File: src/rtl/fwd_types.sv
// Shared types for the forwarding scoreboard: writeback class, shadow entry,
// and the per-class readiness rule.
package fwd_types;

  typedef enum logic [1:0] {
    WB_NONE = 2'd0,
    WB_ALU  = 2'd1,
    WB_LOAD = 2'd2,
    WB_MUL  = 2'd3
  } wb_class_t;

  typedef struct packed {
    logic      valid;
    logic      we;
    logic [4:0] rd;
    wb_class_t cls;
  } sb_entry_t;

  // True when a result of class cls sitting in the given stage can be bypassed.
  function automatic logic ready_at(input int unsigned stage,
                                    input wb_class_t   cls,
                                    input int unsigned ld_stage,
                                    input int unsigned mul_stage);
    logic rdy;
    rdy = 1'b0;
    case (cls)
      WB_ALU:  rdy = (stage >= 1);
      WB_LOAD: rdy = (stage >= ld_stage);
      WB_MUL:  rdy = (stage >= mul_stage);
      default: rdy = 1'b0;
    endcase
    return rdy;
  endfunction

endpackage

File: src/rtl/fwd_match.sv
// Priority matcher for one EX source operand over the tracked stages 1..DEPTH.
// The youngest matching producer wins; if it is not ready yet the source stalls.
module fwd_match
  import fwd_types::*;
#(
  parameter int DEPTH           = 3,
  parameter int LD_READY_STAGE  = 2,
  parameter int MUL_READY_STAGE = 3,
  parameter int SELW            = $clog2(DEPTH + 1)
) (
  input  sb_entry_t [DEPTH:1] ent_i,
  input  logic [4:0]          src_rs_i,
  input  logic                src_used_i,
  output logic [SELW-1:0]     sel_o,
  output logic                stall_o
);

  logic found;

  always_comb begin
    sel_o   = '0;
    stall_o = 1'b0;
    found   = 1'b0;
    for (int k = 1; k <= DEPTH; k++) begin
      if (!found && src_used_i && ent_i[k].valid && ent_i[k].we &&
          (ent_i[k].rd != 5'd0) && (ent_i[k].rd == src_rs_i)) begin
        found = 1'b1;
        // A not-yet-ready youngest producer must stall even if an older one is ready.
        if (ready_at(k, ent_i[k].cls, LD_READY_STAGE, MUL_READY_STAGE)) begin
          sel_o = SELW'(k);
        end else begin
          stall_o = 1'b1;
        end
      end
    end
  end

endmodule

File: src/rtl/fwd_scoreboard.sv
// Forwarding and hazard unit: shadows the writeback-carrying stages after EX,
// selects bypass sources per EX operand and raises load/mul-use stalls.
module fwd_scoreboard
  import fwd_types::*;
#(
  parameter int NUM_SRC         = 2,
  parameter int DEPTH           = 3,
  parameter int LD_READY_STAGE  = 2,
  parameter int MUL_READY_STAGE = 3,
  parameter int SELW            = $clog2(DEPTH + 1)
) (
  input  logic                    clk,
  input  logic                    rst,
  input  logic                    stall_in,
  input  logic                    flush,
  input  logic                    issue_valid,
  input  logic [4:0]              issue_rd,
  input  logic                    issue_we,
  input  logic [1:0]              issue_class,
  input  logic [NUM_SRC*5-1:0]    src_rs,
  input  logic [NUM_SRC-1:0]      src_used,
  output logic [NUM_SRC*SELW-1:0] fwd_sel,
  output logic                    fwd_stall,
  output logic [31:0]             stall_cycles
);

  if (NUM_SRC < 1) begin : g_bad_num_src
    $error("fwd_scoreboard: NUM_SRC must be at least 1");
  end
  if (LD_READY_STAGE < 1 || LD_READY_STAGE > DEPTH) begin : g_bad_ld_stage
    $error("fwd_scoreboard: LD_READY_STAGE must lie in 1..DEPTH");
  end
  if (MUL_READY_STAGE < 1 || MUL_READY_STAGE > DEPTH) begin : g_bad_mul_stage
    $error("fwd_scoreboard: MUL_READY_STAGE must lie in 1..DEPTH");
  end

  sb_entry_t [DEPTH:0] entry_q, entry_d;
  logic [NUM_SRC-1:0]  src_stall;
  logic [31:0]         stall_cycles_q, stall_cycles_d;

  for (genvar i = 0; i < NUM_SRC; i++) begin : g_src
    fwd_match #(
      .DEPTH           (DEPTH),
      .LD_READY_STAGE  (LD_READY_STAGE),
      .MUL_READY_STAGE (MUL_READY_STAGE),
      .SELW            (SELW)
    ) u_match (
      .ent_i      (entry_q[DEPTH:1]),
      .src_rs_i   (src_rs[5*i +: 5]),
      .src_used_i (src_used[i]),
      .sel_o      (fwd_sel[SELW*i +: SELW]),
      .stall_o    (src_stall[i])
    );
  end

  // A bubble in EX has no operands, so it never stalls.
  assign fwd_stall    = entry_q[0].valid & (|src_stall);
  assign stall_cycles = stall_cycles_q;

  always_comb begin
    entry_d = entry_q;
    if (!stall_in) begin
      for (int k = DEPTH; k >= 1; k--) begin
        entry_d[k] = entry_q[k-1];
      end
      if (fwd_stall) begin
        entry_d[0] = entry_q[0];
        entry_d[1] = '0;
      end else begin
        entry_d[0] = '{valid: issue_valid & ~flush,
                       we:    issue_we,
                       rd:    issue_rd,
                       cls:   wb_class_t'(issue_class)};
      end
    end
  end

  always_comb begin
    stall_cycles_d = stall_cycles_q;
    if (fwd_stall && !stall_in && (stall_cycles_q != 32'hFFFF_FFFF)) begin
      stall_cycles_d = stall_cycles_q + 32'd1;
    end
  end

  always_ff @(posedge clk or negedge rst) begin
    if (!rst) begin
      entry_q        <= '0;
      stall_cycles_q <= '0;
    end else begin
      entry_q        <= entry_d;
      stall_cycles_q <= stall_cycles_d;
    end
  end

endmodule

File: config.mk
export PLATFORM = ihp-sg13g2
export DESIGN_NAME = fwd_scoreboard
export DESIGN_NICKNAME = d
export VERILOG_FILES = /design/src/rtl/fwd_types.sv /design/src/rtl/fwd_match.sv /design/src/rtl/fwd_scoreboard.sv
export SDC_FILE = /design/constraint.sdc
export NUM_CORES = 1
export LEC_CHECK = 0
export BUFFER_PORTS_ARGS = -buffer_cell sg13g2_buf_2
export CORE_MARGIN = 25
export CORE_UTILIZATION = 46
export DETAILED_ROUTE_END_ITERATION = 7
export PLACE_DENSITY = 0.69
export SYNTH_ARGS = -nofsm -noshare
export SYNTH_HDL_FRONTEND = slang
export SYNTH_HIERARCHICAL = 1
export SYNTH_SLANG_ARGS = --single-unit
File: constraint.sdc
create_clock -name clk -period 5.8 [get_ports clk]
set_clock_uncertainty 0.15 [all_clocks]
set_input_delay 1.16 -clock clk [delete_from_list [all_inputs] [get_ports clk]]
set_output_delay 1.16 -clock clk [all_outputs]
set_load 0.05 [all_outputs]
==> metrics, run 1 <==
post-synthesis sequential area ratio=52.3%; Power per Cell Area=152 nW/um^2; largest net degree at the start of global routing=17; max-fanout violation count=1; GR Overflow Total=0; leakage power=405 nW; crit path launch=src_rs[6]; fmax=276 MHz; status=finished with violations; post-DR vias/cell=5.96; worst vdd ir=1400 uV; Mapped Nets=357; Final Max Slew Viols=0; final critical-path setup slack=2.18 ns; Placer Congestion=0.491; Worst Hold Class=register to register; deepest clock path buffer count=2; failing checks=max-fanout violations; Tot Pwr=1.13 mW; CP required=4.49 ns; final net count=448; warnings from Yosys=5; Die H=168 um; CP cell instances=buf_2 -> xnor2_1 -> nand4_1 -> nor3_2 -> mux2_1 -> o21ai_1 -> o21ai_1 -> inv_1 -> buf_2; Tot GR Track Use=5.80%; antenna-violating nets left=0; post-place setup slack=2.19 ns; final non-filler cell area=7440 sq um; Final Hold Viols=0; Mapped Area=6370 sq um; via count=2,580; tapcell count=0; initial core utilization=48.0%; Pre-Repair DR Iteration Count=4; Mapped Cells=332; H-tree depth=4; final setup vio count=0; CP Capture Type=output pin; Yosys reg bits=68; final period utilization=62.4%; I/O Buffers=61; Max-slew headroom=84.5%; Ports=62; Post-CTS Setup Inserts=0; # resized after CTS=0; worst hold start=entry_q[4]; Cell Rows=30; remaining routing DRC violations=0; first-pass GRT wire length=18,300 um; reg-to-reg startpoint=entry_q[21]; fillers=740; final core utilization=56.1%; crit path DAT=2.31 ns; die area=28,100 sq um; Wirelength per Cell=26.9 um; Die X=168 um; Clock transition at path regs=0.03 ns; placed inst area=6990 sq um; non-filler cells in the finished layout=433; Max-cap violations=0; initial antenna violation count=0; hpwl dp=9100 um; RSZ-0062 raised after global routing=false; slew of the pin with the lowest slew margin=0.389 ns; placed cell count=404; hold-fix buffers at CTS=0; Main synth FF type=dfrbpq_1; worst skew pair latency=0.33 ns; vias in the first global route=2,799; Starting DRT DRC Count=181; crit-path max FO=4; core box area=13,300 sq um; n_diodes=0; Critical Path Source Type=input port; critical path class=input port to output pin; CTS tree=done; Unique masters post-synth=28; P&R area growth vs syn=16.9%; CP max stage delay=0.20 ns; WL final=11,700 um; delay-heaviest family, CP=simple AND/OR/NAND/NOR gates; Hold WS=0.140 ns; share of cells above drive strength 1=20.1%; clock root buffer=buf_4; Worst path slowest cell=mux2_1; CTS sink cnt=68; post-layout min period=3.62 ns; Mean Syn Cell Area=19.2 sq um; CTS Buf Count=17; Sum Neg Setup Slack=0 ns; worst path buffer plus inverter count=3
layout by cell type (no fill, tap or decap), drive strengths merged:
cell    netlist  layout
buf           9      98
dfrbpq       68      68
nand2        36      36
mux2         34      34
xnor2        32      32
inv          10      22
nand4        17      17
nand3        17      17
o21ai        16      16
xor2         16      16
nor3         12      12
a21oi        11      11
and3          9       9
or2           8       8
nor2          7       7
and2          6       6
and4          6       6
nor4          5       5
a21o          4       4
nand2b        4       4
or4           3       3
nor2b         2       2
cells by family after synthesis:
group                  Yosys count  synth area share, %
XOR/XNOR                        48                 10.9
flip-flops                      68                 52.3
AND/OR/NAND/NOR                132                 20.1
AO/OA/AOI/OAI                   31                 4.81
buffers and inverters           19                 2.14
multiplexers                    34                 9.68
sequential cells by signal, summed over array words and instances (netlist names):
| register | count |
|---|---|
| entry_q | 36 |
| stall_cycles | 32 |
path summary, 6_finish.rpt:
kind                               endpoint  slack (ns)  cells past startpoint
max                               fwd_stall        2.18                      9
min                             entry_q[13]        0.14                      2
max reg2reg                stall_cycles[27]        3.27                     11
min reg2reg                     entry_q[13]        0.14                      2
max in group asynchronous  stall_cycles[25]        3.84                      4
min in group asynchronous        entry_q[2]        0.91                      1
Yosys cell counts, types with 2 or more instances:
library cell | instances | area (sq um)
nor3_2 | 2 | 32.7
xor2_1 | 16 | 232
dfrbpq_1 | 68 | 3330
and4_1 | 5 | 72.6
nand3_1 | 17 | 154
and3_1 | 9 | 114
nand4_1 | 17 | 185
a21o_1 | 4 | 50.8
nand2_1 | 36 | 261
buf_1 | 8 | 58.1
nor2_1 | 7 | 50.8
inv_1 | 10 | 54.4
xnor2_1 | 32 | 464
a21oi_2 | 2 | 29.0
mux2_1 | 34 | 617
or2_1 | 6 | 54.4
nand2b_1 | 4 | 36.3
nor4_2 | 2 | 43.5
nor3_1 | 10 | 90.7
nor4_1 | 3 | 32.7
nor2b_1 | 2 | 18.1
o21ai_1 | 16 | 145
or4_1 | 3 | 43.5
and2_1 | 6 | 54.4
a21oi_1 | 9 | 81.6
or2_2 | 2 | 21.8
metal layers:
layer / GRT usage, % / up-vias / wire length, um
Metal5: 0 / - / 0
Metal4: 0 / 0 / 120
Metal2: 14.5 / 1143 / 6390
Metal1: - / 1408 / -
Metal3: 9.30 / 29 / 5140
layout make-up:
class | count | area (sq um) | share of cell area (%)
repair buffers | 81 | 699 | 9.38
multi-input cells | 245 | 2900 | 39.0
clock buffers | 17 | 392 | 5.26
flip-flops and latches | 68 | 3330 | 44.7
inverters | 10 | 54.4 | 0.731
clock inverters | 12 | 65.3 | 0.877
tightest hold or removal path: stages, from the launching register on:
cell and delay (ns):
dfrbpq_1 0.18, nand2_1 0.03, o21ai_1 0.05
power breakdown:
part	total [mW]	switching (mW)	internal [mW]
Sequential	0.701	0.0273	0.673
Clock	0.348	0.134	0.214
Combinational	0.0812	0.0359	0.0452
Total	1.13	0.197	0.932
Note: power is estimated with default switching activity, not from simulation.
==> inputs of run 2 (changes only) <==
- PLACE_DENSITY: 0.69 -> 0.72
- clock period: 5.8 -> 3.1 ns (I/O delays scaled with it)
==> run 2 against run 1 <==
The flow still finishes with violations (max-fanout violations). Critical path depth increased by 1. Total power up 86%. Routed wire length decreased by 2.9%. Sequential share of layout area down 0.087 points. Critical endpoint unchanged.
==> metrics, run 2 (synthesized netlist as in run 1, its figures left out) <==
crit path DAT=1.93 ns (-0.38 ns); CTS tree=done; crit-path max FO=6 (+2); final setup vio count=0 (unchanged); Die H=168 um (unchanged); via count=2,630 (+1.9%); Post-CTS Setup Inserts=0 (unchanged); Starting DRT DRC Count=127 (-30%); final period utilization=87.2%; Power per Cell Area=282 nW/um^2 (+86%); Final Hold Viols=0 (unchanged); RSZ-0062 raised after global routing=false; failing checks=max-fanout violations; P&R area growth vs syn=17.1%; Die X=168 um (unchanged); n_diodes=0 (unchanged); post-DR vias/cell=6.05 (+1.5%); max-fanout violation count=1 (unchanged); Worst Hold Class=register to register; antenna-violating nets left=0 (unchanged); most common cell after layout, fill and taps aside=dfrbpq_1; worst skew pair latency=0.33 ns (about the same); # resized after CTS=0 (unchanged); clock root buffer=buf_4; Max-cap violations=0 (unchanged); Cell Rows=30 (unchanged); GR Overflow Total=0 (unchanged); tapcell count=0 (unchanged); hpwl dp=9010 um (-1.0%); CTS Buf Count=17 (unchanged); CP required=2.33 ns (-2.16 ns); Final Max Slew Viols=0 (unchanged); WL final=11,300 um (-2.9%); largest net degree at the start of global routing=17 (unchanged); core box area=13,300 sq um (unchanged); Wirelength per Cell=26.0 um (-3.4%); Largest Register=entry_q; Max-slew headroom=85.1% (+0.58 points); deepest clock path buffer count=2 (unchanged); leakage power=404 nW (-0.14%); Clock transition at path regs=0.03 ns (about the same); Hold WS=0.138 ns (-0.00150 ns); Placer Congestion=0.495 (+0.69%); CTS sink cnt=68 (unchanged); fillers=725 (-2.0%); status=finished with violations; worst vdd ir=2570 uV (+84%); share of cells above drive strength 1=20.0% (-0.092 points); CP Capture Type=output pin; final net count=450 (+0.45%); remaining routing DRC violations=0 (unchanged); hold-fix buffers at CTS=0 (unchanged); CP max stage delay=0.21 ns (about the same); Tot GR Track Use=5.74% (-0.062 points); I/O Buffers=61 (unchanged); Pre-Repair DR Iteration Count=4 (unchanged); CP cell instances=buf_2 -> xnor2_1 -> nand4_1 -> nor3_2 -> mux2_1 -> o21ai_1 -> o21ai_1 -> buf_1 -> inv_1 -> buf_2; critical path class=input port to output pin; Ports=62 (unchanged); commonest non-fill, non-tap cells in the layout=68 x dfrbpq_1, 61 x buf_2, 36 x nand2_1, 34 x mux2_1, 32 x xnor2_1; initial core utilization=48.0% (unchanged); final non-filler cell area=7460 sq um (+0.20%); initial antenna violation count=0 (unchanged); Worst path slowest cell=mux2_1; slew of the pin with the lowest slew margin=0.374 ns (-0.0145 ns); placed inst area=7000 sq um (+0.21%); H-tree depth=4 (unchanged); post-layout min period=2.70 ns; die area=28,100 sq um (unchanged); max reg flops=36 (unchanged); Sum Neg Setup Slack=0 ns (unchanged); fmax=370 MHz; Critical Path Source Type=input port; first-pass GRT wire length=18,300 um (-0.23%); vias in the first global route=2,711 (-3.1%)
run 2: cell count changes in the layout (fill, tap and decap cells not counted), sizes merged:
cell  previous run  this run
buf             98       100
run 2: critical path, delay by kind of cell:
family,cells,cell delay (ns)
xor+xnor,1,0.10
buf+inv,4,0.45
mux,1,0.21
simple gates,2,0.32
compound gates,2,0.24
run 2: path summary, 6_finish.rpt:
path | startpoint | endpoint | slack (ns) | cells past startpoint
worst max register to register | entry_q[21] | stall_cycles[27] | 0.77 | 10
min in group asynchronous | rst | entry_q[14] | 0.34 | 1
max in group asynchronous | rst | stall_cycles[16] | 1.72 | 4
worst min register to register | stall_cycles[19] | stall_cycles[19] | 0.14 | 1
worst max-delay path | src_rs[1] | fwd_stall | 0.40 | 10
worst min-delay path | stall_cycles[19] | stall_cycles[19] | 0.14 | 1
run 2: where the power goes:
group	switching (mW)	internal [mW]
clock	0.244	0.400
sequential	0.0493	1.26
combinational	0.0681	0.0850
total	0.362	1.74
run 2: cell type report:
type	count	area (sq um)	share of cell area (%)
Sequential cell	68	3330	44.7
Inverter	10	54.4	0.730
Clock inverter	12	65.3	0.876
Multi-Input combinational cell	245	2900	38.9
Clock buffer	17	392	5.25
Timing Repair Buffer	83	713	9.56
run 2: routing by layer:
metal,GRT usage (%),wire [um],vias up
Metal2,14.8,6150,1182
Metal1,-,-,1413
Metal5,0,0,-
Metal3,8.75,4870,35
Metal4,0.111,290,0
run 2: through the flow:
step / power (mW) / std cells / util (%) / setup WS (ns)
after global placement: 1.47 / 406 / 52.7 / 0.401
after global routing: 2.19 / 435 / 56.2 / 0.232
after floorplan: 1.41 / 332 / - / 0.550
final: 2.11 / 435 / 56.2 / 0.398
after detailed placement: 1.47 / 406 / 52.7 / 0.327
after CTS: 2.12 / 435 / 56.2 / 0.392
==> inputs of run 3 (changes only) <==
--- a/config.mk
+++ b/config.mk
@@ -10,4 +10,5 @@
 export CORE_UTILIZATION = 46
 export DETAILED_ROUTE_END_ITERATION = 7
+export HOLD_SLACK_MARGIN = 0.12
 export PLACE_DENSITY = 0.72
 export SYNTH_ARGS = -nofsm -noshare
==> constraint.sdc (replaced) <==
create_clock -name clk -period 3.1 [get_ports clk]
set_clock_uncertainty 0.15 [all_clocks]
set_input_delay 0.31 -clock clk [delete_from_list [all_inputs] [get_ports clk]]
set_output_delay 0.31 -clock clk [all_outputs]
set_load 0.05 [all_outputs]
==> run 3 against run 2 <==
The flow still finishes with violations (max-fanout violations). Cell area increased by 2.3%. Clock power hardly changed. Final cell count rose by 2.3%. Clock-buffer cell count stayed put. Combinational power is 5% higher. Sequential power about the same. Die area unchanged. Flip-flop and latch count did not move. Critical path type is now register to register. Highest routed layer unchanged.
==> metrics, run 3 (synthesized netlist as in run 1, its figures left out) <==
fmax=427 MHz (+15%); hpwl dp=9150 um (+1.6%); crit path DAT=2.41 ns (+0.48 ns); core box area=13,300 sq um (unchanged); clock root buffer=buf_4; Tot GR Track Use=5.84% (+0.10 points); Max-slew headroom=84.9% (-0.14 points); Max-cap violations=0 (unchanged); Reg-to-Reg End=stall_cycles[12]; worst hold start=stall_cycles[19]; post-layout min period=2.34 ns (-0.362 ns); RSZ-0062 raised after global routing=false; first-pass GRT wire length=18,500 um (+1.1%); largest net degree at the start of global routing=17 (unchanged); Hold WS=0.138 ns (+0.000157 ns); final period utilization=75.5% (-12 points); crit-path max FO=8 (+2); CP Capture Type=register; status=finished with violations; top sig layer=Metal4; Ports=62 (unchanged); hold-fix buffers at CTS=11 (+11); final net count=460 (+2.2%); max reg flops=36 (unchanged); tapcell count=0 (unchanged); flop2flop setup slack=0.76 ns (about the same); worst hold stages=1 (unchanged); commonest non-fill, non-tap cells in the layout=68 x dfrbpq_1, 61 x buf_2, 36 x nand2_1, 34 x mux2_1, 32 x xnor2_1; GR Overflow Total=0 (unchanged); remaining routing DRC violations=0 (unchanged); fillers=706 (-2.6%); WL Metal4=250 um (-14%); Clock transition at path regs=0.03 ns (about the same); Power per Cell Area=277 nW/um^2 (-1.8%); Pre-Repair DR Iteration Count=4 (unchanged); antenna-violating nets left=0 (unchanged); CTS Buf Count=17 (unchanged); initial antenna violation count=0 (unchanged); CP required=3.17 ns (+0.84 ns); Wirelength per Cell=26.0 um (about the same); die area=28,100 sq um (unchanged); WL final=11,600 um (+2.3%); via count=2,690 (+2.3%); initial core utilization=48.0% (unchanged); final setup vio count=0 (unchanged); P&R area growth vs syn=19.8%; reg-to-reg startpoint=entry_q[21]; H-tree depth=4 (unchanged); worst skew pair latency=0.34 ns (about the same); Largest Register=entry_q; CTS sink cnt=68 (unchanged); post-DR vias/cell=6.04 (about the same); failing checks=max-fanout violations; Final Max Slew Viols=0 (unchanged); Die X=168 um (unchanged); Final Hold Viols=0 (unchanged); Critical Path Source Type=register; slew of the pin with the lowest slew margin=0.378 ns (+0.00350 ns); Placer Congestion=0.501 (+1.3%); # resized after CTS=0 (unchanged); worst vdd ir=3820 uV (+48%); Post-CTS Setup Inserts=0 (unchanged); hold path endpoint=stall_cycles[19]; reg2reg path depth=12 (+2); Worst Hold Class=register to register; vias in the first global route=2,741 (+1.1%); critical path class=register to register; most common cell after layout, fill and taps aside=dfrbpq_1; Sum Neg Setup Slack=0 ns (unchanged); leakage power=399 nW (-1.4%); I/O Buffers=61 (unchanged); Starting DRT DRC Count=189 (+49%); final critical-path setup slack=0.759 ns (+0.362 ns); post-place setup slack=0.636 ns (+0.309 ns); deepest clock path buffer count=2 (unchanged); Cell Rows=30 (unchanged); Detail Route Metal3 WL=4910 um (+0.84%); share of cells above drive strength 1=19.6% (-0.45 points); final core utilization=57.5% (+1.3 points); n_diodes=0 (unchanged); DRT Metal2 WL=6410 um (+4.1%); Die H=168 um (unchanged); CTS tree=done; max-fanout violation count=1 (unchanged)
==> run 3: cell types whose count changed in the layout (fill, tap and decap cells not counted) <==
cell and change:
buf_1 -1, dlygate4sd3_1 +11
==> run 3: per-layer routing <==
layer | GRT usage, % | vias up
Metal5 | 0 | -
Metal4 | 0 | 0
Metal3 | 8.65 | 50
Metal2 | 15.5 | 1205
Metal1 | - | 1435
==> run 3: area by class of cell <==
type                    count  area [sq um]  area share, %
clock buffers              17           392           5.14
inverters                  10          54.4          0.713
repair buffers             93           885           11.6
multi-input cells         245          2900           38.0
clock inverters            12          65.3          0.856
flip-flops and latches     68          3330           43.7
==> run 3: worst max-delay path by stage <==
| stage | from | endpoint | slack, ns |
|---|---|---|---|
| 2_1_floorplan | src_rs[1] | stall_cycles[27] | 0.90 |
| 3_3_place_gp | src_rs[1] | stall_cycles[12] | 0.72 |
| 3_5_place_dp | src_rs[6] | stall_cycles[11] | 0.64 |
| 4_1_cts | entry_q[21] | stall_cycles[12] | 0.77 |
| 5_1_grt | entry_q[21] | stall_cycles[12] | 0.56 |
| 6_report | entry_q[21] | stall_cycles[12] | 0.76 |
==> run 3: worst max-delay path, cell delays in order (launching register included) <==
cell	delay (ns)
dfrbpq_1	0.23
xnor2_1	0.11
nand4_1	0.14
nor3_2	0.18
mux2_1	0.21
o21ai_1	0.15
o21ai_1	0.10
buf_1	0.17
nor4_2	0.18
buf_1	0.20
and3_1	0.19
a21o_1	0.12
and2_1	0.08
==> run 3: report_power, final <==
group          internal, mW  total [mW]  switching (mW)
Clock                 0.400       0.646           0.246
Combinational        0.0922       0.161          0.0691
Sequential             1.26        1.31          0.0495
==> run 3: per-stage QoR <==
step           instances  cell area, sq um  total power, mW
2_1_floorplan        332              6370             1.41
3_3_place_gp         405              6990             1.47
3_5_place_dp         405              6990             1.47
4_1_cts              445              7630             2.13
5_1_grt              445              7630             2.20
6_report             445              7630             2.12
